===== src/rtl/shiftnbit_burst.sv =====
// Bidirectional n-bit shift register with parallel load, single-step shift and a counted burst engine.
// Optional rotate mode is compiled in with `define SHIFTNBIT_ROT_EN (adds the Rot port).
module shiftnbit_burst #(
    parameter int n  = 8,
    parameter int CW = 4
) (
    input  logic          Clk,
    input  logic          Rst,
    input  logic          L,
    input  logic [n-1:0]  R,
    input  logic          Dir,
    input  logic          InHi,
    input  logic          InLo,
    input  logic          En,
    input  logic          Start,
    input  logic [CW-1:0] Cnt,
`ifdef SHIFTNBIT_ROT_EN
    input  logic          Rot,
`endif
    output logic [n-1:0]  Q,
    output logic          SOut,
    output logic          Busy,
    output logic          Done
);

    typedef enum logic {IDLE, BURST} state_t;

    state_t        state;
    logic          dir_l;
    logic [CW-1:0] rem;
    logic          sh_dir;
    logic          sh_rot;
    logic [n-1:0]  sh_q;
    logic          sh_out;
`ifdef SHIFTNBIT_ROT_EN
    logic          rot_l;
`endif

    // A burst shifts with the direction/mode captured at Start; idle single shifts use live inputs.
    always_comb begin
        sh_dir = (state == BURST) ? dir_l : Dir;
`ifdef SHIFTNBIT_ROT_EN
        sh_rot = (state == BURST) ? rot_l : Rot;
`else
        sh_rot = 1'b0;
`endif
        sh_q   = Q;
        sh_out = SOut;
        if (!sh_dir) begin
            sh_out = Q[0];
            sh_q   = {(sh_rot ? Q[0] : InHi), Q[n-1:1]};
        end else begin
            sh_out = Q[n-1];
            sh_q   = {Q[n-2:0], (sh_rot ? Q[n-1] : InLo)};
        end
    end

    // NOTE: all state uses non-blocking assignments so every register sees pre-edge values.
    always_ff @(posedge Clk) begin
        if (Rst) begin
            state <= IDLE;
            Q     <= '0;
            SOut  <= 1'b0;
            Busy  <= 1'b0;
            Done  <= 1'b0;
            dir_l <= 1'b0;
            rem   <= '0;
`ifdef SHIFTNBIT_ROT_EN
            rot_l <= 1'b0;
`endif
        end else begin
            Done <= 1'b0;
            case (state)
                IDLE: begin
                    if (L) begin
                        Q <= R;
                    end else if (Start) begin
                        dir_l <= Dir;
                        rem   <= Cnt;
`ifdef SHIFTNBIT_ROT_EN
                        rot_l <= Rot;
`endif
                        if (Cnt != '0) begin
                            state <= BURST;
                            Busy  <= 1'b1;
                        end else begin
                            Done <= 1'b1;
                        end
                    end else if (En) begin
                        Q    <= sh_q;
                        SOut <= sh_out;
                    end
                end
                BURST: begin
                    if (L) begin
                        // Abort: load wins, no completion pulse.
                        Q     <= R;
                        state <= IDLE;
                        Busy  <= 1'b0;
                        rem   <= '0;
                    end else begin
                        Q    <= sh_q;
                        SOut <= sh_out;
                        rem  <= rem - 1'b1;
                        if (rem == 1) begin
                            state <= IDLE;
                            Busy  <= 1'b0;
                            Done  <= 1'b1;
                        end
                    end
                end
                default: state <= IDLE;
            endcase
        end
    end

endmodule


===== config.mk =====
export PLATFORM = ihp-sg13g2
export DESIGN_NAME = shiftnbit_burst
export DESIGN_NICKNAME = d
export VERILOG_FILES = /design/src/rtl/shiftnbit_burst.sv
export SDC_FILE = /design/constraint.sdc
export NUM_CORES = 1
export LEC_CHECK = 0
export BUFFER_PORTS_ARGS = -buffer_cell sg13g2_buf_1
export CAP_MARGIN = 25
export CORE_ASPECT_RATIO = 0.6
export CORE_UTILIZATION = 28
export DETAILED_ROUTE_END_ITERATION = 8
export PLACE_DENSITY = 0.48
export SYNTH_ARGS = -nofsm -noshare
export SYNTH_HDL_FRONTEND = slang
export SYNTH_SLANG_ARGS = --single-unit

===== constraint.sdc =====
create_clock -name Clk -period 1 [get_ports Clk]
set_clock_uncertainty 0.2 [all_clocks]
set_input_delay 0.25 -clock Clk [delete_from_list [all_inputs] [get_ports Clk]]
set_output_delay 0.25 -clock Clk [all_outputs]
set_load 0.02 [all_outputs]

### Word-level counts from Yosys, hierarchy flattened

Cells that the tools add are included.
W data, S select, Z words.

* add/subtract/negate cells: 1
* eq/ne operators: 10
* multiplexer cells: 35
* bitwise logic cells: 2
* reductions and logical operators: 6

Operators by type and width (number)
* $mux W8: 5
* $mux W1: 21
* $pmux W8 S2: 1
* $mux W4: 3
* $ne A2 B2 Y1 const B: 6
* $pmux W1 S2: 4
* $pmux W4 S2: 1
* $reduce_and A4 Y1: 2
* $ne A3 B3 Y1 const B: 2
* $eq A4 B1 Y1 const B: 1
* $reduce_and A2 Y1: 2
* $reduce_bool A4 Y1: 1
* $sub A4 B1 Y4 const B: 1
* $ne A3 B2 Y1 const B: 1
* $reduce_and A3 Y1: 1
* $not A1 Y1: 2

* bits in registers: 17
* logic and storage cells: 61

### Logic depth before layout (Yosys ltp)

Gate-level depths: netlist of run 1.

* depth in word-level cells: 6
* gate-level depth with buffers: 5
* mapped depth without buffers: 4

### Least setup slack after synthesis of run 1

Ideal clock, no wire load.

* path type: register -> register
* from: register state
* to: register SOut
* library setup time: 0.124 ns
* data arrival time: 0.747 ns
* required time: 0.676 ns
* slack: -0.071 ns
* stages on the path, launching flop included: 6
* cell sequence: dfrbpq_1 > mux2_2 > buf_8 > mux2_1 > nand3b_1 > a21oi_1

* cells in the longest elaborated chain, start to end: 6
* elaborated cells on any way between the ends: 13
* those cells by class: eq/ne (4); mux (7); bitwise (1); reduce/logical (1)

RTL lines
* from (decl): RTL line 28 `state_t state;`
* from (signal assigned): RTL line 61 `state <= IDLE;`
* from (signal assigned): RTL line 84 `state <= BURST;`
* from (signal assigned): RTL line 98 `state <= IDLE;`
* $mux W1: RTL line 41 `sh_dir = (state == BURST) ? dir_l : Dir;`
* $mux W1: RTL line 49 `if (!sh_dir) begin`
* $mux W1: RTL line 89 `end else if (En) begin`
* $mux W1: RTL line 77 `end else if (Start) begin`
* $mux W1: RTL line 75 `if (L) begin`
* $pmux W1 S2: RTL line 73 `case (state)`
* to (signal assigned): RTL line 91 `SOut <= sh_out;`
* to (signal assigned): RTL line 103 `SOut <= sh_out;`
* to (decl): RTL line 21 `output logic SOut,`

Parallel ways exist; a longest one is shown, timed or not. The select of a mux whose other input is x is not followed.
A chain may end at the register's enable or synchronous reset.

### Final worst setup path of run 1

* from: register state
* to: register Q[1]

* cells in the longest elaborated chain, start to end: 6
* elaborated cells on any way between the ends: 11
* those cells by class: eq/ne (2); mux (7); bitwise (1); reduce/logical (1)

RTL lines
* $mux W1: RTL line 41
* $mux W8: RTL line 49
* $mux W8: RTL line 89
* $mux W8: RTL line 77
* $mux W8: RTL line 75
* $pmux W8 S2: RTL line 73
* to (signal assigned): RTL line 90 `Q <= sh_q;`
* to (signal assigned): RTL line 102 `Q <= sh_q;`
* to (decl): RTL line 20 `output logic [n-1:0] Q,`

Parallel ways exist; a longest one is shown, timed or not. The select of a mux whose other input is x is not followed.

==> results of run 1 <==
## routing by layer
| layer | GRT usage, % | part of all wire (%) |
|---|---|---|
| Metal5 | 0 | 0 |
| Metal4 | 0 | 0.79 |
| Metal2 | 10.0 | 55 |
| Metal3 | 6.85 | 45 |
## power by group through the flow
stage               logic, W  clock network, W  registers, W
floorplan           0.000149                 0       0.00101
detailed placement  0.000236                 0       0.00100
CTS                 0.000242          0.000387      0.000995
finish              0.000259          0.000372       0.00100
global placement    0.000235                 0       0.00100
global route        0.000287          0.000432       0.00101
## worst register-to-register path, stage by stage (launching register included)
cell and delay (ns):
dfrbpq_2 0.20, mux2_2 0.20, buf_8 0.10, mux2_1 0.13, nand2_2 0.04, nand3_1 0.07
## metrics by stage
stage	cells	instance area, µm²	utilization [%]	TNS (ns)
final	209	2730	38.8	-0.391
after global routing	209	2730	38.8	-1.02
after CTS	207	2620	37.3	-0.528
after detailed placement	197	2500	35.6	-2.87
after global placement	197	2500	35.6	-2.81
after floorplan	145	2140	-	-0.0921
## repair_timing
item,CTS,global route
setup buffers,2,3
resized for setup,8,23
setup endpoints to repair,17,25
pin swaps,1,6
## cells by family (layout without fill, tap and decap cells)
kind of cell	Yosys count	in the layout	synth area share [%]
other cells	1	17	0.359
xor+xnor	1	1	0.718
simple gates	63	63	30.9
buf+inv	20	84	9.24
compound gates	17	17	8.61
flops	17	17	41.2
mux	10	10	9.06
## cells in the mapped netlist
| cell type | count |
|---|---|
| buf_1 | 3 |
| a221oi_1 | 2 |
| or4_1 | 8 |
| buf_8 | 3 |
| nand3_1 | 11 |
| inv_1 | 10 |
| and2_1 | 1 |
| mux2_2 | 1 |
| buf_2 | 2 |
| nor3_1 | 4 |
| a21oi_2 | 1 |
| nor4_1 | 1 |
| nand2b_1 | 4 |
| dfrbpq_1 | 17 |
| xnor2_1 | 1 |
| nand2_1 | 15 |
| nor2b_1 | 3 |
| inv_2 | 1 |
| a22oi_1 | 2 |
| nor2b_2 | 1 |
| nor2_2 | 1 |
| tiehi | 1 |
| buf_4 | 1 |
| or2_1 | 1 |
| a21oi_1 | 9 |
| nand2_2 | 1 |
| o21ai_1 | 3 |
| nand3b_1 | 9 |
| nor2_1 | 3 |
| mux2_1 | 9 |
## final cells by class
class | instances | share of cell area (%)
Tie cell | 17 | 4.52
Clock inverter | 3 | 0.598
Sequential cell | 17 | 31.1
Timing Repair Buffer | 65 | 21.3
Clock buffer | 5 | 2.66
Multi-Input combinational cell | 91 | 37.5
Inverter | 11 | 2.26
## sequential cells by signal, indices dropped and copies added, names as in the netlist
register,flops
Busy,1
Done,1
Q,8
SOut,1
dir_l,1
rem,4
state,1
## final timing paths
kind	start	to	cells past startpoint
worst max-delay path	state$_SDFF_PP0_	Q[1]$_SDFFE_PP0P_	5
worst min-delay path	R[7]	Q[7]$_SDFFE_PP0P_	3
worst max register to register	state$_SDFF_PP0_	Q[1]$_SDFFE_PP0P_	5
worst min register to register	Busy$_SDFFE_PP0P_	Busy$_SDFFE_PP0P_	2
==> results.ini, run 1 <==
[place]
pre_cts_slack_ns=-0.193
io_buffer_count=30
gp_congestion=0.461
hpwlAfterDp_um=3370

[power_and_ir_drop]
p_clk_share_pct=22.8
power.density_nw_per_um2=599
seq_power_share_pct=61.3
internal_power_w=0.00130
p_sw_w=0.000330
ir_drop_mv=3.61
p_sw_share_pct=20.2
power_frac_comb_pct=15.9
p_leak_nw=278
totalPowerFinal_w=0.00163

[hold_path]
hold_class=input port to flop

[yosys]
ys_seq_elements=17
avgSynthCellArea_um2=15.7
synth_top_cell_area_share_pct=41.2
yosysUniqueCellTypes=30
synthCells=129
yosys.area.top_type=dfrbpq_1
syn_area_um2=2020
yosysSeqAreaShare_pct=41.2
synth_area_leaders=dfrbpq_1, mux2_1, or4_1
yosys_warnings=1

[status]
violations=setup timing
status=finished, violations left

[timing]
period_minus_slack_ns=1.06
maxSlewViolCount=0
finalHoldViolations=0
max_freq_mhz=940
setup-violations-final=10
finalCritPeriodShare_pct=106
relSlewSlack_pct=92.1
worst_slack_ns=-0.0643
rsz0062_at_grt=yes
drv_fanout=0
tightest_slew_ns=0.199
whs_ns=0.0557

[die]
row_count=17
die_h_um=101
die-area_um2=14600
ios=31
fp.dieW_um=145
core_um2=7030
taps=0
start_util_pct=28.8

[setup_path]
cp-end-kind=flop
cp-start-kind=flop
cpLargestDelayFamily=multiplexers
cp.required_ns=0.87
slowest_stage=dfrbpq_2
crit_arrival_ns=0.93
cp_slowest_stage_delay_ns=0.20
crit_chain=mux2_2, buf_8, mux2_1, nand2_2, nand3_1
worst-setup-path-type=flop to flop
critPathMaxFanout=8
crit_buf_inv=1
r2r_setup_slack_ns=-0.06

[final_layout]
diodes=0
fillers=471
multi_input_area_um2=1030
regArea_um2=849
final_cell_mix=buf_1, tiehi, nand2_1, inv_1, buf_2
area_growth_pct=35.0
layout.nets=228
layout_commonest_cell=buf_1
layout-drive-gt1-share_pct=21.1

[global_route]
grt_pass1_wl_um=6730
grt_antenna_before_repair=0
grt_max_degree=9
grt_pass1_vias=1077
grt.total_usage_pct=4.13
gr-total-overflow=0

[drt]
drc=0
postRouteAntennaNets=0
dr.pass1.iters=4
viasPerCell=5.07
dr_total_vias=1059
wl_per_cell_um=20.6
wl_metal2_um=2350
routed_wirelength_um=4310
routed-wl-metal3_um=1920
drtIter0Drc=64
wl_metal4_um=34

[cts]
clockBufferDepth=2
ctsHtreeMaxLevel=2
tritoncts=built
cts_sinks=17
cts_root_buffer=buf_4
clk_latency_ns=0.19
hold_buffers=0
clk_pin_slew_ns=0.04
cts_buffers=5

[flow_run]
maxCapViolCount=0

Note: power is estimated with default switching activity, not from simulation.
==> inputs of run 2 (changes only) <==
- SETUP_SLACK_MARGIN: not set -> 0.02
==> run 2 against run 1 <==
Compared with the run above:
- the flow still finishes with violations (setup timing)
- die area unchanged
- utilization up 3.7 points
- worst setup slack worse by 0.024 ns
- clock power about the same
- non-clock buffer count grew 12
- worst hold slack about the same
- critical path depth unchanged
- sequential cell count is the same
- cell count is 5.7% higher
- global-route usage rose by 0.22 points
- final area rose by 9.5%
- highest routed layer unchanged
==> results.ini, run 2 (synthesis results as in run 1) <==
[timing]
whs_ns=0.0554  ; -0.000275 ns
drv_fanout=0  ; unchanged
finalHoldViolations=0  ; unchanged
period_minus_slack_ns=1.09  ; +0.0239 ns
worst_slack_ns=-0.0882  ; -0.0239 ns
setup-violations-final=14  ; +4
maxSlewViolCount=0  ; unchanged
rsz0062_at_grt=yes
tightest_slew_ns=0.220  ; +0.0204 ns
relSlewSlack_pct=91.2  ; -0.81 points
setup_tns_ns=-0.606  ; -0.215 ns
max_freq_mhz=919  ; -2.2%
finalCritPeriodShare_pct=109  ; +2.4 points

[drt]
routed.top_layer=Metal4
wl_per_cell_um=20.5  ; -0.47%
routed_wirelength_um=4530  ; +5.2%
postRouteAntennaNets=0  ; unchanged
dr_total_vias=1128  ; +6.5%
routed-wl-metal3_um=1950  ; +1.3%
viasPerCell=5.10  ; +0.73%
wl_metal4_um=71  ; +110%
wl_metal2_um=2510  ; +7.0%
drc=0  ; unchanged
drtIter0Drc=26  ; -59%
dr.pass1.iters=4  ; unchanged

[die]
start_util_pct=28.8  ; unchanged
fp.dieW_um=145  ; unchanged
die_h_um=101  ; unchanged
die-area_um2=14600  ; unchanged
ios=31  ; unchanged
taps=0  ; unchanged
row_count=17  ; unchanged
core_um2=7030  ; unchanged

[place]
hpwlAfterDp_um=3580  ; +6.2%
io_buffer_count=30  ; unchanged
gp_congestion=0.471  ; +2.2%

[setup_path]
cp.required_ns=0.86  ; about the same
rr_worst_depth=5  ; unchanged
r2r_setup_slack_ns=-0.09  ; -0.02 ns
crit_arrival_ns=0.95  ; +0.02 ns
cp-start-kind=flop
rr_endpoint=Q[2]$_SDFFE_PP0P_
critPathMaxFanout=8  ; unchanged
worstReg2RegStart=state$_SDFF_PP0_
cp-end-kind=flop
worst-setup-path-type=flop to flop

[cts]
cts_root_buffer=buf_4
ctsHtreeMaxLevel=2  ; unchanged
cts_buffers=5  ; unchanged
cts_sinks=17  ; unchanged
clk_latency_ns=0.19  ; about the same
tritoncts=built
clockBufferDepth=2  ; unchanged
clk_pin_slew_ns=0.04  ; about the same

[hold_path]
holdCritStartpoint=R[3]
hold_class=input port to flop
whs_path_depth=3  ; unchanged
holdPathEnd=Q[3]$_SDFFE_PP0P_

[global_route]
grt_antenna_before_repair=0  ; unchanged
grt_max_degree=9  ; unchanged
grt_pass1_vias=1243  ; +15%
grt.total_usage_pct=4.34  ; +0.22 points
gr-total-overflow=0  ; unchanged
grt_pass1_wl_um=7240  ; +7.6%

[final_layout]
largestRegisters=Q x8, rem x4
multi_input_area_um2=1040  ; +1.1%
fillers=456  ; -3.2%
layout_commonest_cell=buf_1
regMostFlops=Q
layout-drive-gt1-share_pct=25.3  ; +4.3 points
largest_register_ffs=8  ; unchanged
diodes=0  ; unchanged
final_cell_mix=buf_1, tiehi, buf_8
layout.nets=240  ; +5.3%
area_growth_pct=47.8
regArea_um2=853  ; +0.43%

[power_and_ir_drop]
p_leak_nw=268  ; -3.6%
ir_drop_mv=3.69  ; +2.0%
power.density_nw_per_um2=566  ; -5.4%

[status]
violations=setup timing
status=finished, violations left

[flow_run]
maxCapViolCount=0  ; unchanged

## run 2: repair_timing
action,4_1_cts,5_1_grt
hold buffers,0,0
pin swaps,2,5
gates resized for setup,25,17
setup buffers,6,7
setup endpoints to repair,25,22
## run 2: final cells by class
cell class / instances / share of cell area (%)
inverters: 11 / 2.06
multi-input cells: 91 / 34.6
flip-flops and latches: 17 / 28.5
clock buffers: 5 / 2.43
repair buffers: 77 / 27.7
tie cells: 17 / 4.13
clock inverters: 3 / 0.546
## run 2: routing by layer
metal | GRT usage [%] | up-vias
Metal5 | 0 | -
Metal2 | 10.5 | 480
Metal4 | 0 | 0
Metal3 | 7.27 | 19
Metal1 | - | 629
## run 2: per-stage QoR
| stage | std cells | cell area (µm²) | util [%] | setup WS (ns) | total power, W |
|---|---|---|---|---|---|
| finish | 221 | 2990 | 42.5 | -0.0882 | 0.00169 |
| global route | 221 | 2990 | 42.5 | -0.121 | 0.00178 |
| CTS | 214 | 2810 | 40.0 | -0.0973 | 0.00167 |
| detailed placement | 200 | 2580 | 36.7 | -0.190 | 0.00126 |
| global placement | 200 | 2580 | 36.7 | -0.173 | 0.00125 |
| floorplan | 145 | 2140 | - | -0.0580 | 0.00116 |
## run 2: worst max-delay path by stage
| stage | cells past startpoint | to | from |
|---|---|---|---|
| global placement | 5 | Busy$_SDFFE_PP0P_ | L |
| CTS | 5 | Q[2]$_SDFFE_PP0P_ | state$_SDFF_PP0_ |
| finish | 5 | Q[2]$_SDFFE_PP0P_ | state$_SDFF_PP0_ |
| floorplan | 5 | SOut$_SDFFE_PP0P_ | Dir |
| global route | 5 | Q[2]$_SDFFE_PP0P_ | state$_SDFF_PP0_ |
| detailed placement | 5 | Busy$_SDFFE_PP0P_ | L |
## run 2: critical path: stages, from the launching register on
cell and delay [ns]:
dfrbpq_2 0.20, mux2_2 0.20, buf_8 0.10, mux2_1 0.12
nand2_1 0.04, nand3_1 0.09
## run 2: where the power goes
part / internal (W) / switching (W)
combinational: 0.000179 / 0.000134
clock: 0.000193 / 0.000180
sequential: 0.000976 / 0.0000299
total: 0.00135 / 0.000344
==> inputs of run 3 (changes only) <==
- PLACE_DENSITY: 0.48 -> not set
- PLACE_DENSITY_LB_ADDON: not set -> 0.2
- TNS_END_PERCENT: not set -> 30
==> run 3 against run 2 <==
Compared with the run above:
- the run still ends with setup timing unresolved
- worst setup slack better by 0.020 ns
- non-clock buffer count down 15
- die area unchanged
- critical path depth unchanged
- critical path type unchanged
- largest cell class unchanged
==> results.ini, run 3 (synthesis results as in run 1) <==
[hold_path]
whs_path_depth=3  ; unchanged
hold_class=input port to flop
holdPathEnd=Q[0]$_SDFFE_PP0P_
holdCritStartpoint=R[0]

[final_layout]
regMostFlops=Q
layout.nets=225  ; -6.3%
layout-drive-gt1-share_pct=22.3  ; -3.0 points
multi_input_area_um2=1020  ; -1.4%
largestRegisters=Q x8, rem x4
area_growth_pct=32.6
final_cell_mix=buf_1, tiehi, buf_2
largest_register_ffs=8  ; unchanged
layout_commonest_cell=buf_1
fillers=455  ; -0.22%
regArea_um2=849  ; -0.43%
diodes=0  ; unchanged

[cts]
cts_root_buffer=buf_4
clk_pin_slew_ns=0.04  ; about the same
clockBufferDepth=2  ; unchanged
hold_buffers=0  ; unchanged
tritoncts=built
ctsHtreeMaxLevel=2  ; unchanged
cts_buffers=5  ; unchanged
cts_sinks=17  ; unchanged
clk_latency_ns=0.19  ; about the same

[drt]
routed_wirelength_um=4380  ; -3.4%
drtIter0Drc=59  ; +130%
dr.pass1.iters=4  ; unchanged
viasPerCell=5.31  ; +4.0%
drc=0  ; unchanged
postRouteAntennaNets=0  ; unchanged
wl_per_cell_um=21.3  ; +3.6%
dr_total_vias=1093  ; -3.1%

[power_and_ir_drop]
ir_drop_mv=6.48  ; +76%
power_frac_comb_pct=15.8  ; -2.7 points
seq_power_share_pct=61.7  ; +2.3 points
p_sw_share_pct=20.1  ; -0.25 points
totalPowerFinal_w=0.00162  ; -4.2%
internal_power_w=0.00130  ; -3.9%
p_sw_w=0.000325  ; -5.4%
p_clk_share_pct=22.5  ; +0.5 points
power.density_nw_per_um2=605  ; +6.8%
p_leak_nw=285  ; +6.3%

[flow_run]
maxCapViolCount=0  ; unchanged

[place]
io_buffer_count=30  ; unchanged
hpwlAfterDp_um=3550  ; -0.65%
gp_congestion=0.454  ; -3.5%

[global_route]
gr-total-overflow=0  ; unchanged
grt_antenna_before_repair=0  ; unchanged
grt.total_usage_pct=4.20  ; -0.15 points
grt_max_degree=9  ; unchanged
grt_pass1_vias=1177  ; -5.3%
grt_pass1_wl_um=7010  ; -3.2%

[setup_path]
crit_arrival_ns=0.93  ; -0.02 ns
rr_endpoint=Q[1]$_SDFFE_PP0P_
worst-setup-path-type=flop to flop
worstReg2RegStart=state$_SDFF_PP0_
cp.required_ns=0.87  ; about the same
cp-end-kind=flop
rr_worst_depth=5  ; unchanged
r2r_setup_slack_ns=-0.07  ; +0.02 ns
critPathMaxFanout=3  ; -5
cp-start-kind=flop

[timing]
finalHoldViolations=0  ; unchanged
drv_fanout=0  ; unchanged
whs_ns=0.0615  ; +0.00603 ns
tightest_slew_ns=0.210  ; -0.00984 ns
worst_slack_ns=-0.0685  ; +0.0197 ns
maxSlewViolCount=0  ; unchanged
period_minus_slack_ns=1.07  ; -0.0197 ns
setup-violations-final=9  ; -5
max_freq_mhz=936  ; +1.8%
finalCritPeriodShare_pct=107  ; -2.0 points
rsz0062_at_grt=yes
setup_tns_ns=-0.540  ; +0.0654 ns
relSlewSlack_pct=91.6  ; +0.39 points

[status]
violations=setup timing
status=finished, violations left

[die]
row_count=17  ; unchanged
taps=0  ; unchanged
fp.dieW_um=145  ; unchanged
die_h_um=101  ; unchanged
ios=31  ; unchanged
core_um2=7030  ; unchanged
die-area_um2=14600  ; unchanged
start_util_pct=28.8  ; unchanged

run 3: critical path: stages, from the launching register on:
cell and delay, ns:
dfrbpq_2 0.20, mux2_2 0.21, buf_2 0.09, mux2_1 0.12, nand2_1 0.05, nand3_1 0.07
run 3: power by group through the flow:
stage                     registers (W)  logic [W]  clock network, W
after floorplan                 0.00101   0.000149                 0
after global placement          0.00100   0.000237                 0
after detailed placement        0.00100   0.000240                 0
after CTS                      0.000995   0.000247          0.000381
after global routing            0.00100   0.000281          0.000414
final                           0.00100   0.000255          0.000366
run 3: per-stage QoR:
step           area, µm²  std cells  setup WS [ns]  util, %
6_report            2680        206        -0.0685     38.1
5_1_grt             2680        206         -0.128     38.1
4_1_cts             2630        206        -0.0771     37.4
3_5_place_dp        2510        197         -0.190     35.7
3_3_place_gp        2510        197         -0.169     35.7
2_1_floorplan       2140        145        -0.0580        -
run 3: per-layer routing:
layer | GRT usage [%] | part of all wire, % | routed length, µm | vias up
Metal1 | - | - | - | 596
Metal2 | 10.5 | 53 | 2330 | 473
Metal3 | 6.70 | 44 | 1920 | 24
Metal4 | 0 | 2.9 | 129 | 0
Metal5 | 0 | 0 | 0 | -
run 3: layout make-up:
type,count,share of cell area [%]
repair buffers,62,20.0
flip-flops and latches,17,31.7
tie cells,17,4.60
multi-input cells,91,38.1
clock buffers,5,2.71
clock inverters,3,0.609
inverters,11,2.30
run 3: worst max path at each step:
| stage | startpoint | end |
|---|---|---|
| CTS | state$_SDFF_PP0_ | Q[0]$_SDFFE_PP0P_ |
| global placement | L | Busy$_SDFFE_PP0P_ |
| floorplan | Dir | SOut$_SDFFE_PP0P_ |
| global route | state$_SDFF_PP0_ | Q[1]$_SDFFE_PP0P_ |
| detailed placement | Start | rem[2]$_SDFFE_PP0P_ |
| finish | state$_SDFF_PP0_ | Q[1]$_SDFFE_PP0P_ |
run 3: what timing repair did:
item                       4_1_cts  5_1_grt
resized for setup               12       15
setup endpoints to repair       24       27
pin swaps                        3        1
setup buffers                    1        0
